File: src/rtl/uart_bus_pkg.sv
// uart_bus_pkg: shared definitions for the UART register-bus master.
//   - command/response byte codes exchanged with the host
//   - FSM state type of uart_bus_master
//   - ADDR byte field positions (mirrored by the host software header)
package uart_bus_pkg;

  localparam logic [7:0] CMD_WRITE = 8'h57;  // 'W'
  localparam logic [7:0] CMD_READ  = 8'h52;  // 'R'
  localparam logic [7:0] RSP_ACK   = 8'h4B;  // 'K'
  localparam logic [7:0] RSP_ERR   = 8'h45;  // 'E'

  // ADDR byte layout: [7:4] decoder leg index, [3:0] register offset
  localparam int unsigned LEG_MSB = 7;
  localparam int unsigned LEG_LSB = 4;
  localparam int unsigned OFS_MSB = 3;
  localparam int unsigned OFS_LSB = 0;

  // Register data always travels as four bytes, LSB first
  localparam int unsigned WORD_BYTES = 4;

  typedef logic [2:0] byte_cnt_t;

  typedef enum logic [2:0] {
    ST_IDLE,
    ST_GET_ADDR,
    ST_GET_DATA,
    ST_BUS_WR,
    ST_BUS_RD,
    ST_SEND
  } bus_state_t;

endpackage

File: src/rtl/uart_bus_tx_serializer.sv
// uart_bus_tx_serializer: emits 1..4 bytes of a word, LSB first, over a
// valid/ready handshake toward the UART transmitter.
//   clk, rst     clock, asynchronous active-high reset
//   load         capture load_word/load_count (only while idle)
//   load_word    word to send, byte 0 goes out first
//   load_count   number of bytes to send (1 or 4)
//   tx_data      current byte, stable while tx_valid && !tx_ready
//   tx_valid     a byte is on offer
//   tx_ready     transmitter accepts on tx_valid && tx_ready
//   done         pulses in the cycle the last byte is accepted
module uart_bus_tx_serializer
  import uart_bus_pkg::*;
#(
  parameter int unsigned WORD_WIDTH = 32
) (
  input  logic                  clk,
  input  logic                  rst,
  input  logic                  load,
  input  logic [WORD_WIDTH-1:0] load_word,
  input  byte_cnt_t             load_count,
  output logic [7:0]            tx_data,
  output logic                  tx_valid,
  input  logic                  tx_ready,
  output logic                  done
);

  logic [WORD_WIDTH-1:0] word_q;
  byte_cnt_t             left_q;
  logic                  accept;

  assign accept   = tx_valid && tx_ready;
  assign tx_valid = (left_q != '0);
  assign tx_data  = word_q[7:0];
  assign done     = accept && (left_q == byte_cnt_t'(1));

  always_ff @(posedge clk or posedge rst) begin
    if (rst) begin
      word_q <= '0;
      left_q <= '0;
    end else if (load) begin
      word_q <= load_word;
      left_q <= load_count;
    end else if (accept) begin
      word_q <= word_q >> 8;
      left_q <= left_q - byte_cnt_t'(1);
    end
  end

endmodule

File: src/rtl/uart_bus_master.sv
// uart_bus_master: sole initiator on the register-file bus. Parses command
// frames received from the UART, issues single-cycle read/write strobes and
// returns read data / acknowledgements to the UART transmitter.
//   clk, rst          clock, asynchronous active-high reset
//   rx_data/rx_valid  received byte, rx_valid is a one-cycle pulse
//   tx_data/tx_valid/tx_ready  response byte stream (valid/ready)
//   addr              register offset (holds last value)
//   wr_en, rd_en      one-cycle write / read strobes
//   wdata             write data (holds last value)
//   addr_decoder_leg  one-hot block select, nonzero only with a strobe
//   rdata             combinational read data, sampled in the rd_en cycle
//   busy              FSM not in IDLE
//   timeout_err       pulse after an inter-byte timeout aborted a frame
//   rx_drop           pulse after a byte was discarded in BUS_*/SEND
// Frame: CMD ('W'/'R'), ADDR ([7:4] leg, [3:0] offset), write adds 4 data
// bytes LSB first. Responses: 'K' for write, 4 data bytes for read, 'E' on
// bad command or out-of-range leg.
module uart_bus_master
  import uart_bus_pkg::*;
#(
  parameter int unsigned ADDR_WIDTH     = 4,
  parameter int unsigned DATA_WIDTH     = 32,
  parameter int unsigned NUM_LEGS       = 4,
  parameter int unsigned TIMEOUT_CYCLES = 100000
) (
  input  logic                  clk,
  input  logic                  rst,
  input  logic [7:0]            rx_data,
  input  logic                  rx_valid,
  output logic [7:0]            tx_data,
  output logic                  tx_valid,
  input  logic                  tx_ready,
  output logic [ADDR_WIDTH-1:0] addr,
  output logic                  wr_en,
  output logic                  rd_en,
  output logic [DATA_WIDTH-1:0] wdata,
  output logic [NUM_LEGS-1:0]   addr_decoder_leg,
  input  logic [DATA_WIDTH-1:0] rdata,
  output logic                  busy,
  output logic                  timeout_err,
  output logic                  rx_drop
);

  localparam int unsigned LEG_W = (NUM_LEGS > 1) ? $clog2(NUM_LEGS) : 1;
  localparam int unsigned TO_W  = (TIMEOUT_CYCLES > 1) ? $clog2(TIMEOUT_CYCLES) : 1;
  localparam logic [TO_W-1:0] TO_MAX = TO_W'(TIMEOUT_CYCLES - 1);

  bus_state_t state_q, state_d;

  logic                  is_wr_q;
  logic [1:0]            byte_q;
  logic [LEG_W-1:0]      leg_q;
  logic [ADDR_WIDTH-1:0] addr_q;
  logic [DATA_WIDTH-1:0] wdata_q;
  logic [TO_W-1:0]       to_cnt_q;
  logic                  timeout_q;
  logic                  drop_q;

  logic                  ser_load;
  logic [DATA_WIDTH-1:0] ser_word;
  byte_cnt_t             ser_count;
  logic                  ser_done;

  logic in_get;
  logic cmd_ok;
  logic leg_bad;
  logic to_hit;
  logic to_fire;
  logic latch_addr;
  logic take_data;
  logic drop;

  assign in_get  = (state_q == ST_GET_ADDR) || (state_q == ST_GET_DATA);
  assign cmd_ok  = (rx_data == CMD_WRITE) || (rx_data == CMD_READ);
  assign leg_bad = 32'(rx_data[LEG_MSB:LEG_LSB]) >= NUM_LEGS;
  assign to_hit  = in_get && (to_cnt_q == TO_MAX);

  assign busy        = (state_q != ST_IDLE);
  assign wr_en       = (state_q == ST_BUS_WR);
  assign rd_en       = (state_q == ST_BUS_RD);
  assign addr        = addr_q;
  assign wdata       = wdata_q;
  assign timeout_err = timeout_q;
  assign rx_drop     = drop_q;

  always_comb begin
    addr_decoder_leg = '0;
    if ((state_q == ST_BUS_WR) || (state_q == ST_BUS_RD)) begin
      addr_decoder_leg[leg_q] = 1'b1;
    end
  end

  always_ff @(posedge clk or posedge rst) begin
    if (rst) begin
      state_q <= ST_IDLE;
    end else begin
      state_q <= state_d;
    end
  end

  // A byte arriving in the cycle the timeout would fire takes priority:
  // the rx_valid branches are tested before to_hit.
  always_comb begin
    state_d    = state_q;
    ser_load   = 1'b0;
    ser_word   = '0;
    ser_count  = byte_cnt_t'(1);
    latch_addr = 1'b0;
    take_data  = 1'b0;
    to_fire    = 1'b0;
    drop       = 1'b0;
    unique case (state_q)
      ST_IDLE: begin
        if (rx_valid) begin
          if (cmd_ok) begin
            state_d = ST_GET_ADDR;
          end else begin
            ser_load = 1'b1;
            ser_word = DATA_WIDTH'(RSP_ERR);
            state_d  = ST_SEND;
          end
        end
      end
      ST_GET_ADDR: begin
        if (rx_valid) begin
          if (leg_bad) begin
            ser_load = 1'b1;
            ser_word = DATA_WIDTH'(RSP_ERR);
            state_d  = ST_SEND;
          end else begin
            latch_addr = 1'b1;
            state_d    = is_wr_q ? ST_GET_DATA : ST_BUS_RD;
          end
        end else if (to_hit) begin
          to_fire = 1'b1;
          state_d = ST_IDLE;
        end
      end
      ST_GET_DATA: begin
        if (rx_valid) begin
          take_data = 1'b1;
          if (byte_q == 2'd3) begin
            state_d = ST_BUS_WR;
          end
        end else if (to_hit) begin
          to_fire = 1'b1;
          state_d = ST_IDLE;
        end
      end
      ST_BUS_WR: begin
        drop     = rx_valid;
        ser_load = 1'b1;
        ser_word = DATA_WIDTH'(RSP_ACK);
        state_d  = ST_SEND;
      end
      ST_BUS_RD: begin
        drop      = rx_valid;
        ser_load  = 1'b1;
        ser_word  = rdata;
        ser_count = byte_cnt_t'(WORD_BYTES);
        state_d   = ST_SEND;
      end
      ST_SEND: begin
        drop = rx_valid;
        if (ser_done) begin
          state_d = ST_IDLE;
        end
      end
      default: state_d = ST_IDLE;
    endcase
  end

  always_ff @(posedge clk or posedge rst) begin
    if (rst) begin
      is_wr_q   <= 1'b0;
      byte_q    <= '0;
      leg_q     <= '0;
      addr_q    <= '0;
      wdata_q   <= '0;
      to_cnt_q  <= '0;
      timeout_q <= 1'b0;
      drop_q    <= 1'b0;
    end else begin
      if ((state_q == ST_IDLE) && rx_valid) begin
        is_wr_q <= (rx_data == CMD_WRITE);
      end
      if (latch_addr) begin
        addr_q <= rx_data[ADDR_WIDTH-1:0];
        leg_q  <= LEG_W'(rx_data[LEG_MSB:LEG_LSB]);
        byte_q <= '0;
      end
      if (take_data) begin
        wdata_q[{byte_q, 3'b000} +: 8] <= rx_data;
        byte_q <= byte_q + 2'd1;
      end
      // Runs only while a frame is partially received; saturates at TO_MAX
      if (!in_get || rx_valid) begin
        to_cnt_q <= '0;
      end else if (to_cnt_q != TO_MAX) begin
        to_cnt_q <= to_cnt_q + TO_W'(1);
      end
      timeout_q <= to_fire;
      drop_q    <= drop;
    end
  end

  uart_bus_tx_serializer #(
    .WORD_WIDTH (DATA_WIDTH)
  ) u_tx_ser (
    .clk        (clk),
    .rst        (rst),
    .load       (ser_load),
    .load_word  (ser_word),
    .load_count (ser_count),
    .tx_data    (tx_data),
    .tx_valid   (tx_valid),
    .tx_ready   (tx_ready),
    .done       (ser_done)
  );

endmodule

File: config.mk
export PLATFORM = ihp-sg13g2
export DESIGN_NAME = uart_bus_master
export DESIGN_NICKNAME = d
export VERILOG_FILES = /design/src/rtl/uart_bus_pkg.sv /design/src/rtl/uart_bus_tx_serializer.sv /design/src/rtl/uart_bus_master.sv
export SDC_FILE = /design/constraint.sdc
export NUM_CORES = 1
export LEC_CHECK = 0
export BUFFER_PORTS_ARGS = -buffer_cell sg13g2_buf_2
export CELL_PAD_IN_SITES_DETAIL_PLACEMENT = 0
export CELL_PAD_IN_SITES_GLOBAL_PLACEMENT = 1
export CORE_MARGIN = 20
export CORE_UTILIZATION = 35
export CTS_CLUSTER_DIAMETER = 200
export DETAILED_ROUTE_END_ITERATION = 7
export PLACE_DENSITY_LB_ADDON = 0.1
export RECOVER_POWER = 25
export SYNTH_ARGS = -nofsm -noshare
export SYNTH_HDL_FRONTEND = slang
export SYNTH_SLANG_ARGS = --single-unit
export TNS_END_PERCENT = 10
File: constraint.sdc
create_clock -name clk -period 5.5 [get_ports clk]
set_clock_uncertainty 0.1 [all_clocks]
set_input_delay 0.55 -clock clk [delete_from_list [all_inputs] [get_ports clk]]
set_output_delay 0.55 -clock clk [all_outputs]
set_load 0.1 [all_outputs]
File: ihp-sg13g2_excerpts/config.mk
# Excerpt of ihp-sg13g2/config.mk
# A value set with ?= is a default, which the design's own settings replace.
export DONT_USE_CELLS += \
sg13g2_lgcp_1 \
sg13g2_sighold \
sg13g2_slgcp_1 \
sg13g2_dfrbp_2
export CORE_MARGIN ?= 17.5
export PLACE_DENSITY ?= 0.65
export MIN_ROUTING_LAYER    ?= Metal2
export MAX_ROUTING_LAYER    ?= Metal5
File: ihp-sg13g2_excerpts/tech.lef
# Excerpt of ihp-sg13g2/lef/sg13g2_tech.lef
LAYER Metal2
  TYPE ROUTING ;
  DIRECTION VERTICAL ;
  PITCH 0.48 ;
  WIDTH 0.20 ;
END Metal2
LAYER Metal3
  TYPE ROUTING ;
  DIRECTION HORIZONTAL ;
  PITCH 0.42 ;
  WIDTH 0.20 ;
END Metal3
LAYER Metal4
  TYPE ROUTING ;
  DIRECTION VERTICAL ;
  PITCH 0.48 ;
  WIDTH 0.20 ;
END Metal4
LAYER Metal5
  TYPE ROUTING ;
  DIRECTION HORIZONTAL ;
  PITCH 0.42 ;
  WIDTH 0.20 ;
END Metal5
# Excerpt of ihp-sg13g2/lef/sg13g2_stdcell.lef
SITE CoreSite
  CLASS CORE ;
  SIZE 0.48 BY 3.78 ;
END CoreSite
File: ihp-sg13g2_excerpts/setRC.tcl
# Excerpt of ihp-sg13g2/setRC.tcl
# kohm/um and pF/um, for estimates until the routed wires are extracted.
set_layer_rc -layer Metal2 -resistance 2.53519E-03 -capacitance 1.69121E-04
set_layer_rc -layer Metal3 -resistance 1.54329E-03 -capacitance 1.82832E-04
set_layer_rc -layer Metal4 -resistance 6.31424E-04 -capacitance 1.66454E-04
set_layer_rc -layer Metal5 -resistance 6.84051E-04 -capacitance 8.57431E-05
set_wire_rc -signal -resistance 2.07259E-03 -capacitance 1.73072E-04
set_wire_rc -clock -resistance 2.48603E-03 -capacitance 1.44812E-04
File: ihp-sg13g2_excerpts/cells.lib
/* Excerpt of the cell library that the flow read, with its values unchanged. It holds, for a
   selection of cell families, the type with the most instances after synthesis of the first run.
   Some cells of the worst setup path after synthesis of the first run are included. Some of that
   path's arcs have their delay table, with only the index points near the path's slews and loads.
   Of an arc's conditions, only those that set its delay on the path are kept. Other cells,
   attributes and tables are omitted. */
/* ihp-sg13g2/lib/sg13g2_stdcell_typ_1p20V_25C.lib */
library (sg13g2_stdcell_typ_1p20V_25C) {
  delay_model : table_lookup;
  capacitive_load_unit (1,pf);
  leakage_power_unit : "1pW";
  time_unit : "1ns";
  voltage_unit : "1V";
  nom_temperature : 25;
  nom_voltage : 1.2;
  operating_conditions (sg13g2_stdcell_typ_1p20V_25C) {
    process : 1;
    temperature : 25;
    voltage : 1.2;
  }
  lu_table_template (TIMING_DELAY_7x7ds1) {
    variable_1 : input_net_transition;
    variable_2 : total_output_net_capacitance;
  }
  cell (sg13g2_a22oi_1) {
    area : 10.8486;
    pin (Y) {
      direction : "output";
      function : "!((A1*A2)+(B1*B2))";
      max_capacitance : 0.3;
      timing () {
        related_pin : "A2";
        timing_sense : negative_unate;
        timing_type : combinational;
        when : "(A1 * B1)";
        cell_fall (TIMING_DELAY_7x7ds1) {
          index_1 ("0.0186, 0.0966");
          index_2 ("0.001, 0.0234");
          values ( \
            "0.0483823, 0.143352", \
            "0.0785711, 0.180684" \
          );
        }
      }
    }
    pin (A1) {
      direction : "input";
      capacitance : 0.00310361;
      rise_capacitance : 0.00308057;
      fall_capacitance : 0.00312665;
    }
    pin (A2) {
      direction : "input";
      capacitance : 0.00309569;
      rise_capacitance : 0.00314706;
      fall_capacitance : 0.00304433;
    }
    pin (B1) {
      direction : "input";
      capacitance : 0.00303787;
      rise_capacitance : 0.00317505;
      fall_capacitance : 0.0029007;
    }
    pin (B2) {
      direction : "input";
      capacitance : 0.00301539;
      rise_capacitance : 0.00307879;
      fall_capacitance : 0.002952;
    }
  }
  cell (sg13g2_buf_4) {
    area : 14.5152;
    pin (X) {
      direction : "output";
      function : "A";
      max_capacitance : 1.2;
      timing () {
        related_pin : "A";
        timing_sense : positive_unate;
        timing_type : combinational;
        cell_rise (TIMING_DELAY_7x7ds1) {
          index_1 ("0.0186, 0.0966");
          index_2 ("0.001, 0.0936");
          values ( \
            "0.0708627, 0.146472", \
            "0.112562, 0.189354" \
          );
        }
        cell_fall (TIMING_DELAY_7x7ds1) {
          index_1 ("0.0186, 0.0966, 0.174");
          index_2 ("0.001, 0.0936");
          values ( \
            "0.0624446, 0.126646", \
            "0.0998451, 0.165055", \
            "0.124525, 0.191821" \
          );
        }
      }
    }
    pin (A) {
      direction : "input";
      capacitance : 0.00370215;
      rise_capacitance : 0.0038592;
      fall_capacitance : 0.00354511;
    }
  }
  cell (sg13g2_dfrbpq_1) {
    area : 48.9888;
    cell_leakage_power : 510.516;
    pin (Q) {
      direction : "output";
      function : "IQ";
      max_capacitance : 0.3;
      timing () {
        related_pin : "CLK";
        timing_sense : non_unate;
        timing_type : rising_edge;
        cell_rise (TIMING_DELAY_7x7ds1) {
          index_1 ("0.0186, 0.0966");
          index_2 ("0.001, 0.0234");
          values ( \
            "0.156312, 0.221556", \
            "0.193883, 0.259702" \
          );
        }
      }
    }
    pin (CLK) {
      direction : "input";
      capacitance : 0.00276968;
      rise_capacitance : 0.00296935;
      fall_capacitance : 0.00253673;
    }
    pin (D) {
      direction : "input";
      capacitance : 0.00141962;
      rise_capacitance : 0.00140953;
      fall_capacitance : 0.00142972;
    }
    pin (RESET_B) {
      direction : "input";
      capacitance : 0.00508666;
      rise_capacitance : 0.00509659;
      fall_capacitance : 0.00507838;
    }
    ff (IQ,IQN) {
      clear : "RESET_B'";
      clocked_on : "CLK";
      next_state : "D";
    }
  }
  cell (sg13g2_inv_1) {
    area : 5.4432;
    cell_leakage_power : 63.0032;
    pin (Y) {
      direction : "output";
      function : "!(A)";
      max_capacitance : 0.3;
    }
    pin (A) {
      direction : "input";
      capacitance : 0.00286745;
      rise_capacitance : 0.0029192;
      fall_capacitance : 0.00281571;
    }
  }
  cell (sg13g2_mux2_1) {
    area : 18.144;
    cell_leakage_power : 246.339;
    pin (X) {
      direction : "output";
      function : "(!S*A0)+(S*A1)";
      max_capacitance : 0.3;
    }
    pin (A0) {
      direction : "input";
      capacitance : 0.00278055;
      rise_capacitance : 0.00282301;
      fall_capacitance : 0.00273808;
    }
    pin (A1) {
      direction : "input";
      capacitance : 0.00288461;
      rise_capacitance : 0.0029269;
      fall_capacitance : 0.00284232;
    }
    pin (S) {
      direction : "input";
      capacitance : 0.00505031;
      rise_capacitance : 0.00509659;
      fall_capacitance : 0.00500403;
    }
  }
  cell (sg13g2_nor2b_2) {
    area : 12.7008;
    pin (Y) {
      direction : "output";
      function : "!(A+!B_N)";
      max_capacitance : 0.6;
      timing () {
        related_pin : "B_N";
        timing_sense : positive_unate;
        timing_type : combinational;
        cell_rise (TIMING_DELAY_7x7ds1) {
          index_1 ("0.0186, 0.0966");
          index_2 ("0.001, 0.0468, 0.078");
          values ( \
            "0.0785573, 0.213982, 0.30378", \
            "0.116584, 0.252127, 0.34221" \
          );
        }
      }
    }
    pin (A) {
      direction : "input";
      capacitance : 0.00567165;
      rise_capacitance : 0.00582798;
      fall_capacitance : 0.00551533;
    }
    pin (B_N) {
      direction : "input";
      capacitance : 0.00268047;
      rise_capacitance : 0.00272502;
      fall_capacitance : 0.00263592;
    }
  }
  cell (sg13g2_nor3_1) {
    area : 9.072;
    pin (Y) {
      direction : "output";
      function : "!(A+B+C)";
      max_capacitance : 0.3;
      timing () {
        related_pin : "C";
        timing_sense : negative_unate;
        timing_type : combinational;
        cell_rise (TIMING_DELAY_7x7ds1) {
          index_1 ("0.0186, 0.0966");
          index_2 ("0.0648, 0.108");
          values ( \
            "0.618077, 0.995398", \
            "0.648649, 1.02742" \
          );
        }
      }
    }
    pin (A) {
      direction : "input";
      capacitance : 0.00301098;
      rise_capacitance : 0.00297013;
      fall_capacitance : 0.00305182;
    }
    pin (B) {
      direction : "input";
      capacitance : 0.00302226;
      rise_capacitance : 0.00301265;
      fall_capacitance : 0.00303188;
    }
    pin (C) {
      direction : "input";
      capacitance : 0.00289876;
      rise_capacitance : 0.00297618;
      fall_capacitance : 0.00282134;
    }
  }
}
; After elaboration in Yosys (flattened, before gate mapping)
; Cells that the tools add are included.
[totals]
regBits = 98
in_bits = 44
output_inout_bits = 54
word_cells = 96
[op_classes]
n_addsub = 4
n_lt_le_gt_ge = 3
eq_ne = 14
shifts = 2
n_mux = 42
reduce_logical = 20
[ops]
columns = cell, count
row1 = $pmux 32 s4, 1
row2 = $mux 32, 2
row3 = $mux 3, 12
row4 = $mux 17, 2
row5 = $bwmux 32, 1
row6 = $shift 8x7->32 const A, 1
row7 = $shiftx 8x7->32, 1
row8 = $mux 7, 4
row9 = $add 17x1->17 const B, 1
row10 = $eq 17x17->1 const B, 1
row11 = $ne 17x17->1 const B, 1
row12 = $eq 8x7->1 const B, 2
row13 = $pmux 3 s5, 1
row14 = $mux 1, 14
row15 = $neg 5->7, 1
row16 = $eq 3x1->1 const B, 2
row17 = $eq 3x2->1 const B, 2
row18 = $eq 3x3->1 const B, 2
row19 = $reduce_bool 2->1, 3
row20 = $reduce_bool 3->1, 2
row21 = $logic_and 1x1->1, 5
row22 = $ge 4x3->1 const B, 1
row23 = $logic_or 1x1->1, 4
row24 = $mux 2, 2
row25 = 15 further kinds, 17

; Depth between registers and ports, before layout
; Gate-level depths: netlist of the first run.
[logic_depth]
ltp_word = 6
ltp_mapped = 9
depth_no_buf = 5

; Modules after synthesis
; A second synthesis of the first run with hierarchy kept.
[hier_totals]
hier_cells = 517
area_unflattened_um2 = 9308.7
[by_module_without_submodules]
columns = module, n_inst, cells_per_inst, area_per_inst_um2, seq_area_each_um2
row1 = uart_bus_master, 1, 296, 5651.8, 3086.3
row2 = uart_bus_tx_serializer, 1, 221, 3656.9, 1714.6

; Least setup slack after synthesis of the first run
; No wires, ideal clock.
[synth_timing]
kind = reg2out
startpoint = reg state_q[2]
endpoint = out addr_decoder_leg[0]
t_arrival_ps = 1510
t_required_ps = 4850
setup_slack_ps = 3340
stages_incl_launch_ff = 6
n_path_buf = 2
cell_sequence = dfrbpq_1 -> buf_4 -> nor2b_2 -> a22oi_1 -> buf_4 -> nor3_1
[synth_via]
elab_chain_len = 3
word_cells_on_any_way = 4
classes_between = eq/ne: 2 / mux: 1 / reduce/logical: 1
[synth_lines]
columns = item, line
row1 = from (decl), uart_bus_master.sv:48  ; bus_state_t state_q, state_d;
row2 = from (signal assigned), uart_bus_master.sv:97  ; state_q <= state_d;
row3 = $eq 3x2->1 / $eq 3x3->1 (equally long branches), uart_bus_master.sv:88  ; if ((state_q == ST_BUS_WR) || (state_q == ST_BUS_RD)) begin
row4 = $logic_or 1x1->1 *, uart_bus_master.sv:88
row5 = $mux 4 *, uart_bus_master.sv:88
row6 = to (decl), uart_bus_master.sv:37  ; output logic [NUM_LEGS-1:0] addr_decoder_leg,
; Every way passes the cells marked *; elsewhere a longest branch is shown, timed or not.

; Worst setup path in the final report of the first run
[layout_timing]
startpoint = reg state_q[0]
endpoint = out addr_decoder_leg[3]
; Same word-level chain as after synthesis.

; Use of the excerpt's cells after synthesis of the first run
[synth_cell_usage]
columns = cell, count, total_area_um2
row1 = dfrbpq_1, 98, 4800.9
row2 = mux2_1, 62, 1124.9
row3 = inv_1, 35, 190.5
row4 = a22oi_1, 28, 303.8
row5 = nor3_1, 10, 90.7
row6 = buf_4, 7, 101.6
row7 = nor2b_2, 2, 25.4
row8 = types not in the excerpt (26), 194, 1943.2
row9 = total, 436, 8581.1

; Worst setup path after synthesis of the first run, arc by arc
; No wires, ideal clock.
[synth_launch]
kind = reg2out
launch_clock_arrival_ns = 0.0000
[synth_path_arcs]
columns = cell, pins, edge_in_out, in_slew_ns, output_load_pF, arc_delay_ns
row1 = dfrbpq_1, CLK->Q, rise->rise, 0.0000, 0.0069, 0.1644
row2 = buf_4, A->X, rise->rise, 0.0396, 0.0322, 0.1077
row3 = nor2b_2, B_N->Y, rise->rise, 0.0494, 0.0124, 0.1273
row4 = a22oi_1, A2->Y, rise->fall, 0.0717, 0.0036, 0.0803
row5 = buf_4, A->X, fall->fall, 0.0576, 0.0253, 0.0981
row6 = nor3_1, C->Y, fall->rise, 0.0352, 0.1000, 0.9323
[synth_path_end]
t_arrival_ns = 1.5100
t_required_ns = 4.8500
setup_slack_ns = 3.3400

==> results of run 1 <==
cells in the mapped netlist (all sizes together):
master	n
nand2	21
nor3	12
a22oi	28
nor2	31
and3	2
xor2	8
buf	40
o21ai	13
a21oi	10
nand4	7
xnor2	5
and4	1
nor4	2
and2	14
a221oi	4
dfrbpq	98
mux2	62
or2	4
inv	36
or3	3
nand2b	8
nand3b	1
nand3	12
nor2b	6
a21o	8
cell type report:
class                   count  area (sq um)
clock buffers              17         749.3
clock inverters            14         76.20
fillers                  1458         13570
inverters                  36         201.4
multi-input cells         262          3079
flip-flops and latches     98          4801
repair buffers            130          1112
layer usage:
layer	track usage, %	up-vias	part of all wire (%)
Metal5	0	-	0
Metal1	-	1791	-
Metal3	10.70	10	49
Metal4	0	0	0.21
Metal2	13.94	1508	50
worst min-delay path, stage by stage, from the launching register on:
cell and delay (ps):
dfrbpq_1 180, nand2b_1 50, o21ai_1 40
power by group:
group	internal, mW	total, mW	switching, mW
Sequential	1.23	1.31	0.0745
Combinational	0.265	0.872	0.607
Clock	0.443	0.665	0.221
Total	1.94	2.85	0.903
flip-flops by register name, summed over array words and instances (netlist names), 2 cells and up:
name and flops:
u_tx_ser.word_q 32, wdata 32, to_cnt_q 17, addr 4
state_q 3, u_tx_ser.left_q 3, byte_q 2, leg_q 2
stage by stage:
| stage | util, % | setup slack, ps | hold slack [ps] | total power [mW] | cell area [sq um] |
|---|---|---|---|---|---|
| 4_1_cts | 42.54 | 3311 | 200.6 | 2.876 | 10030 |
| 3_3_place_gp | 39.04 | 3270 | 190.6 | 2.201 | 9208 |
| 5_1_grt | 42.48 | 3171 | 217.7 | 2.975 | 10020 |
| 3_5_place_dp | 39.04 | 3236 | 191.3 | 2.205 | 9208 |
| 6_report | 42.48 | 3358 | 198.8 | 2.845 | 10020 |
| 2_1_floorplan | - | 2954 | 168.4 | 2.068 | 8582 |
logic make-up (layout without fill, tap and decap cells):
kind of cell	after synthesis	count (layout)	share of synthesized area (%)
simple gates	124	124	12.81
flops	98	98	55.95
buf+inv	76	197	8.098
compound gates	63	63	7.832
mux	62	62	13.11
xor+xnor	13	13	2.199
path summary, 6_finish.rpt:
path	slack [ps]	cells after the start	endpoint
max in group asynchronous	3860	6	addr[0]$_DFFE_PP0P_
setup reg to reg	3440	5	wdata[16]$_DFFE_PP0P_
hold / removal	200	2	is_wr_q$_DFFE_PP0P_
hold reg to reg	200	2	is_wr_q$_DFFE_PP0P_
min in group asynchronous	400	2	wdata[27]$_DFFE_PP0P_
setup / recovery	3360	5	addr_decoder_leg[3]
cells in the final DEF (no fill, tap or decap), types with 4 or more instances in the layout:
master     n
dfrbpq_1  98
buf_2     93
mux2_1    62
inv_1     49
buf_1     37
nor2_1    30
a22oi_1   28
nand2_1   21
buf_16    16
and2_1    14
o21ai_1   13
nand3_1   12
nor3_1    11
a21oi_1   10
nand2b_1   8
a21o_1     8
xor2_1     8
nand4_1    7
xnor2_1    5
or2_1      4
nor2b_1    4
a221oi_1   4
==> flow_summary.toml, run 1 <==
[outcome]
status = "complete, but fails checks"
violated_checks = "max-fanout violations"

[setup_path]
worst_r2r_startpoint = "state_q[2]$_DFFE_PP0P_"
crit_path_end_kind = "primary output"
crit_type = "reg -> out"
cp_slowest_stage_delay_ps = 250
critical_path_buf_inv_count = 2
cp_data_required_time_ps = 4850
setup.worst_path.start = "state_q[0]$_DFFE_PP0P_"
worst-path-max-fanout = 6
cp_cell_sequence = "buf_1 > nor2b_1 > a22oi_1 > nor3_1 > buf_2"
cp_data_arrival_time_ps = 1490
critPathSlowestCell = "buf_2"
start_kind = "flip-flop"
path_delay_family = "buffers and inverters"

[clock_network]
worstSkewPairLatency_ps = 300
cts_sinks = 98
tritoncts_clock_tree = "done"
ctsHoldBuffers = 0
post-cts-setup-buffer-count = 0
numCtsBuffers = 17
cts_max_path_bufs = 2
clk_pin_slew_ps = 30
cts-htree-levels = 4
cts-root-buf = "buf_8"
post_cts.resized_instances = 0

[drt]
wl_metal2_microns = 8484
route.detailed.vias_per_inst = 5.941
dr_total_vias = 3309
routed_wirelength_microns = 16840
routed-wl-metal4_microns = 36
detail_route.iter0.violations = 95
pre_antenna_drt_iters = 4
post_drt_wl_per_cell_microns = 30.24
antenna_violating_nets_post_route = 0
drt_drc_violations_left = 0
metal3RoutedLength_microns = 8321

[logic_synthesis]
number_of_standard_cells_after_synthesis = 436
synth_fp_nets = 480
netlist.top_cell.by_area = "dfrbpq_1"
share_of_the_yosys_chip_area_belonging_to_registers_pct = 55.95
synth_cell_type_count = 33
synth_warnings = 1
post_synth_instance_area_sq_um = 8582
flip_flop_and_latch_count_after_synthesis = 98
synthesis.area_per_instance_sq_um = 19.68
area_contributors_post_synth = "dfrbpq_1 (56%), mux2_1 (13%), a22oi_1 (3.5%), nor2_1 (2.5%), inv_1 (2.2%)"
synthDominantCellAreaShare_pct = 55.95

[sta]
worst_slew_pin_slew_ps = 953.8
timing.slew.headroom_pct = 61.96
max_clock_freq_mhz = 467.0
timing.final.crit_period_ps = 2142
fin_setup_tns_ps = 0
setup_viol = 0
setup_repair_after_global_routing_missed_its_margin = "false"
final_hold_viol_count = 0
timing.final.crit_share_pct = 38.94
fanout_violations = 1
timing_max_transition_violations_final = 0

[floorplan]
fp.dieArea_sq_um = 38650
design.portCount = 98
initial_core_util_pct = 36.38
core_area_sq_um = 23590
rows = 40
die_h_microns = 196.6
nWellTaps = 0
die-width_microns = 196.6

[cells_and_area]
n_antenna_cell = 0
instances_no_fill = 557
layout.nets = 589
syn2layout_area_growth_pct = 16.74
post_route_cells_drive_above_1_share_pct = 20.65

[global_route]
grt_first_pass_wirelength_microns = 26180
grt_util_overall_pct = 6.082
grt_antenna_before_repair = 0
first_global_vias = 3793
pin_count_of_the_biggest_net_entering_global_routing = 17
globalRoute.totalOverflow = 0

[worst_hold_path]
worst_hold_path_type = "reg -> reg"
worst_hold_startpoint = "is_wr_q$_DFFE_PP0P_"

[power]
power.ir.vdd_worst_mv = 4.612
power_per_cell_area_nw_per_um2 = 284.0
power_leakage_nw = 901.8

[place]
gp_congestion = 0.5507
placed_cells_incl_taps = 526
portBuffers = 97
hpwl_reported_at_the_end_of_detailed_placement_microns = 13080

[flow_run]
max_cap_viols = 0
Note: power is estimated with default switching activity, not from simulation.
==> inputs of run 2 (changes only) <==
--- a/config.mk
+++ b/config.mk
@@ -5,6 +5,7 @@
 export SDC_FILE = /design/constraint.sdc
 export NUM_CORES = 1
 export LEC_CHECK = 0
+export ABC_AREA = 1
 export BUFFER_PORTS_ARGS = -buffer_cell sg13g2_buf_2
 export CELL_PAD_IN_SITES_DETAIL_PLACEMENT = 0
 export CELL_PAD_IN_SITES_GLOBAL_PLACEMENT = 1
==> constraint.sdc (replaced) <==
create_clock -name clk -period 1.8 [get_ports clk]
set_clock_uncertainty 0.1 [all_clocks]
set_input_delay 0.18 -clock clk [delete_from_list [all_inputs] [get_ports clk]]
set_output_delay 0.18 -clock clk [all_outputs]
set_load 0.1 [all_outputs]
==> run 2 against run 1 <==
Against the previous run: the run still ends with max-fanout violations unresolved; core utilization up 3.6 points; clock-buffer cell count unchanged; die area down 0.71%; first-iteration DRC count up 47%; clock power rose to 3.0 times the previous value; critical path depth up 3; synthesized cell count up 25%; largest cell class unchanged; largest power group unchanged; highest routed layer unchanged.
==> flow_summary.toml, run 2 <==
[place]
dp_slack_ps = 247.5
gp_congestion = 0.5447
placedInstanceArea_sq_um = 9645
portBuffers = 97
hpwl_reported_at_the_end_of_detailed_placement_microns = 14000

[flow_run]
max_cap_viols = 0

[cells_and_area]
syn2layout_area_growth_pct = 27.39
finish.instance_area_sq_um = 10840
most_common_cell_after_layout_fill_and_taps_aside = "nand2_1"
highest_count_cells_in_the_layout_ignoring_fill_and_taps = "nand2_1 (148), dfrbpq_1 (96), buf_2 (96)"
n_antenna_cell = 0
finalCoreUtilization_pct = 46.08
num-fill-cells = 1457
post_route_cells_drive_above_1_share_pct = 22.63
layout.nets = 748

[setup_path]
worst-path-max-fanout = 8
critical_path.reg2reg.endpoint = "u_tx_ser.word_q[16]$_DFFE_PP0P_"
worst_r2r_startpoint = "state_q[2]$_DFFE_PP0P_"
worstSetupEndpoint = "addr_decoder_leg[1]"
cp_data_arrival_time_ps = 1380
r2r_setup_slack_ps = 300
start_kind = "flip-flop"
setup.worst_path.start = "state_q[2]$_DFFE_PP0P_"
ff2ff_path_depth = 11
crit_type = "reg -> out"
crit_path_end_kind = "primary output"
cp_data_required_time_ps = 1520

[logic_synthesis]
flip_flop_and_latch_count_after_synthesis = 98
synth.most_common_cell = "nand2_1"
synth_warnings = 1
synth_cell_type_count = 30
post_synth_instance_area_sq_um = 8506
post_synth_most_frequent_cells = "nand2_1 (148), dfrbpq_1 (98), o21ai_1 (57)"
netlist.top_cell.by_area = "dfrbpq_1"
number_of_standard_cells_after_synthesis = 543
share_of_the_yosys_chip_area_belonging_to_registers_pct = 56.44
synthesis.area_per_instance_sq_um = 15.66
synth_fp_nets = 587
synthDominantCellAreaShare_pct = 56.44
yosys_most_used_dff = "dfrbpq_1"
area_contributors_post_synth = "dfrbpq_1 (56%), nand2_1 (13%), o21ai_1 (6.1%), nor2_1 (3.2%), a21oi_1 (3.0%)"

[floorplan]
design.portCount = 98
fp.dieArea_sq_um = 38370
nWellTaps = 0
die_h_microns = 195.9
die-width_microns = 195.9
core_area_sq_um = 23510
initial_core_util_pct = 36.17
rows = 40

[global_route]
grt_first_pass_wirelength_microns = 27930
globalRoute.totalOverflow = 0
grt_util_overall_pct = 6.309
first_global_vias = 4441
grt_antenna_before_repair = 0
pin_count_of_the_biggest_net_entering_global_routing = 17

[drt]
route.detailed.vias_per_inst = 5.514
pre_antenna_drt_iters = 6
antenna_violating_nets_post_route = 0
dr_total_vias = 3948
drt_drc_violations_left = 0
post_drt_wl_per_cell_microns = 24.56
routed_wirelength_microns = 17580
detail_route.iter0.violations = 140

[power]
power_per_cell_area_nw_per_um2 = 870.1
power.ir.vdd_worst_mv = 8.699
total_power_mw = 9.428
power_leakage_nw = 850.6

[sta]
fanout_violations = 1
timing.final.crit_share_pct = 92.36
max_clock_freq_mhz = 601.5
timing.slew.headroom_pct = 90.74
setup_viol = 0
worst_slew_pin_slew_ps = 232.3
final_hold_viol_count = 0
timing_max_transition_violations_final = 0
timing.final.ws_setup_ps = 137.5
fin_setup_tns_ps = 0
setup_repair_after_global_routing_missed_its_margin = "false"
timing.final.crit_period_ps = 1663

[outcome]
violated_checks = "max-fanout violations"
status = "complete, but fails checks"

[clock_network]
cts-htree-levels = 4
post-cts-setup-buffer-count = 0
cts_sinks = 98
cts_max_path_bufs = 2
tritoncts_clock_tree = "done"
worstSkewPairLatency_ps = 300
numCtsBuffers = 17
clk_pin_slew_ps = 30
cts-root-buf = "buf_8"

[worst_hold_path]
worst_hold_path_type = "in -> reg"
hold_path_depth = 3
-- run 2: cell types whose count changed after synthesis, sizes merged, moves of 8 or more --
| cell | change |
|---|---|
| a21o | -8 |
| and2 | -13 |
| nand2 | +137 |
| buf | -12 |
| a21oi | +18 |
| a22oi | -25 |
| o21ai | +44 |
| nor2 | +19 |
| nand3 | +11 |
| mux2 | -62 |
| inv | +11 |
-- run 2: through the flow --
| stage | std cells | hold slack [ps] |
|---|---|---|
| finish | 716 | 27.76 |
| global route | 716 | 14.02 |
| CTS | 716 | 11.98 |
| detailed placement | 663 | 184.3 |
| global placement | 663 | 179.0 |
| floorplan | 543 | 168.1 |
-- run 2: cell type report --
type / count / area (sq um) / area share, %
inverter: 47 / 281.2 / 2.595
clock buffer: 17 / 749.3 / 6.916
timing repair buffer: 170 / 1767 / 16.31
clock inverter: 14 / 76.20 / 0.7033
sequential: 98 / 4805 / 44.34
multi-input combinational: 370 / 3157 / 29.14
-- run 2: cell families after synthesis --
group / share of synthesized area [%]
buffers and inverters: 6.783
DFF: 56.44
xor gates and xnor gates: 0.3413
and+or+nand+nor: 26.81
AOI/OAI and AO/OA: 9.619
-- run 2: power breakdown --
group          switching [mW]  total [mW]  internal, mW
logic                    2.37        3.23         0.861
clock network           0.666        2.02          1.35
registers               0.255        4.18          3.93
-- run 2: repair_timing --
action | 4_1_cts | 5_1_grt
hold endpoints to repair | 36 | 0
gates resized for setup | 0 | 3
hold buffers | 22 | 0
endpoints found under the setup margin | 0 | 5
-- run 2: worst max-delay path: stages (launching register included) --
cell and delay (ps):
dfrbpq_1 230, inv_1 50, nor2_1 80, inv_1 50, nor2_1 120, nor2_2 100
buf_2 160, nor3_2 170, buf_16 130
-- run 2: routing by layer --
metal	part of all wire (%)	wire length (microns)	track usage [%]
Metal2	50	8832	14.23
Metal4	0.82	144	0
Metal3	49	8606	11.29
Metal5	0	0	0
-- run 2: how the worst min path moves through the flow --
| stage | end | startpoint |
|---|---|---|
| after floorplan | u_tx_ser.word_q[12]$_DFFE_PP0P_ | u_tx_ser.word_q[12]$_DFFE_PP0P_ |
| after global placement | wdata[14]$_DFFE_PP0P_ | wdata[14]$_DFFE_PP0P_ |
| after detailed placement | wdata[29]$_DFFE_PP0P_ | wdata[29]$_DFFE_PP0P_ |
| after CTS | state_q[1]$_DFFE_PP0P_ | rx_valid |
| after global routing | wdata[6]$_DFFE_PP0P_ | rx_data[6] |
| final | state_q[1]$_DFFE_PP0P_ | rx_valid |
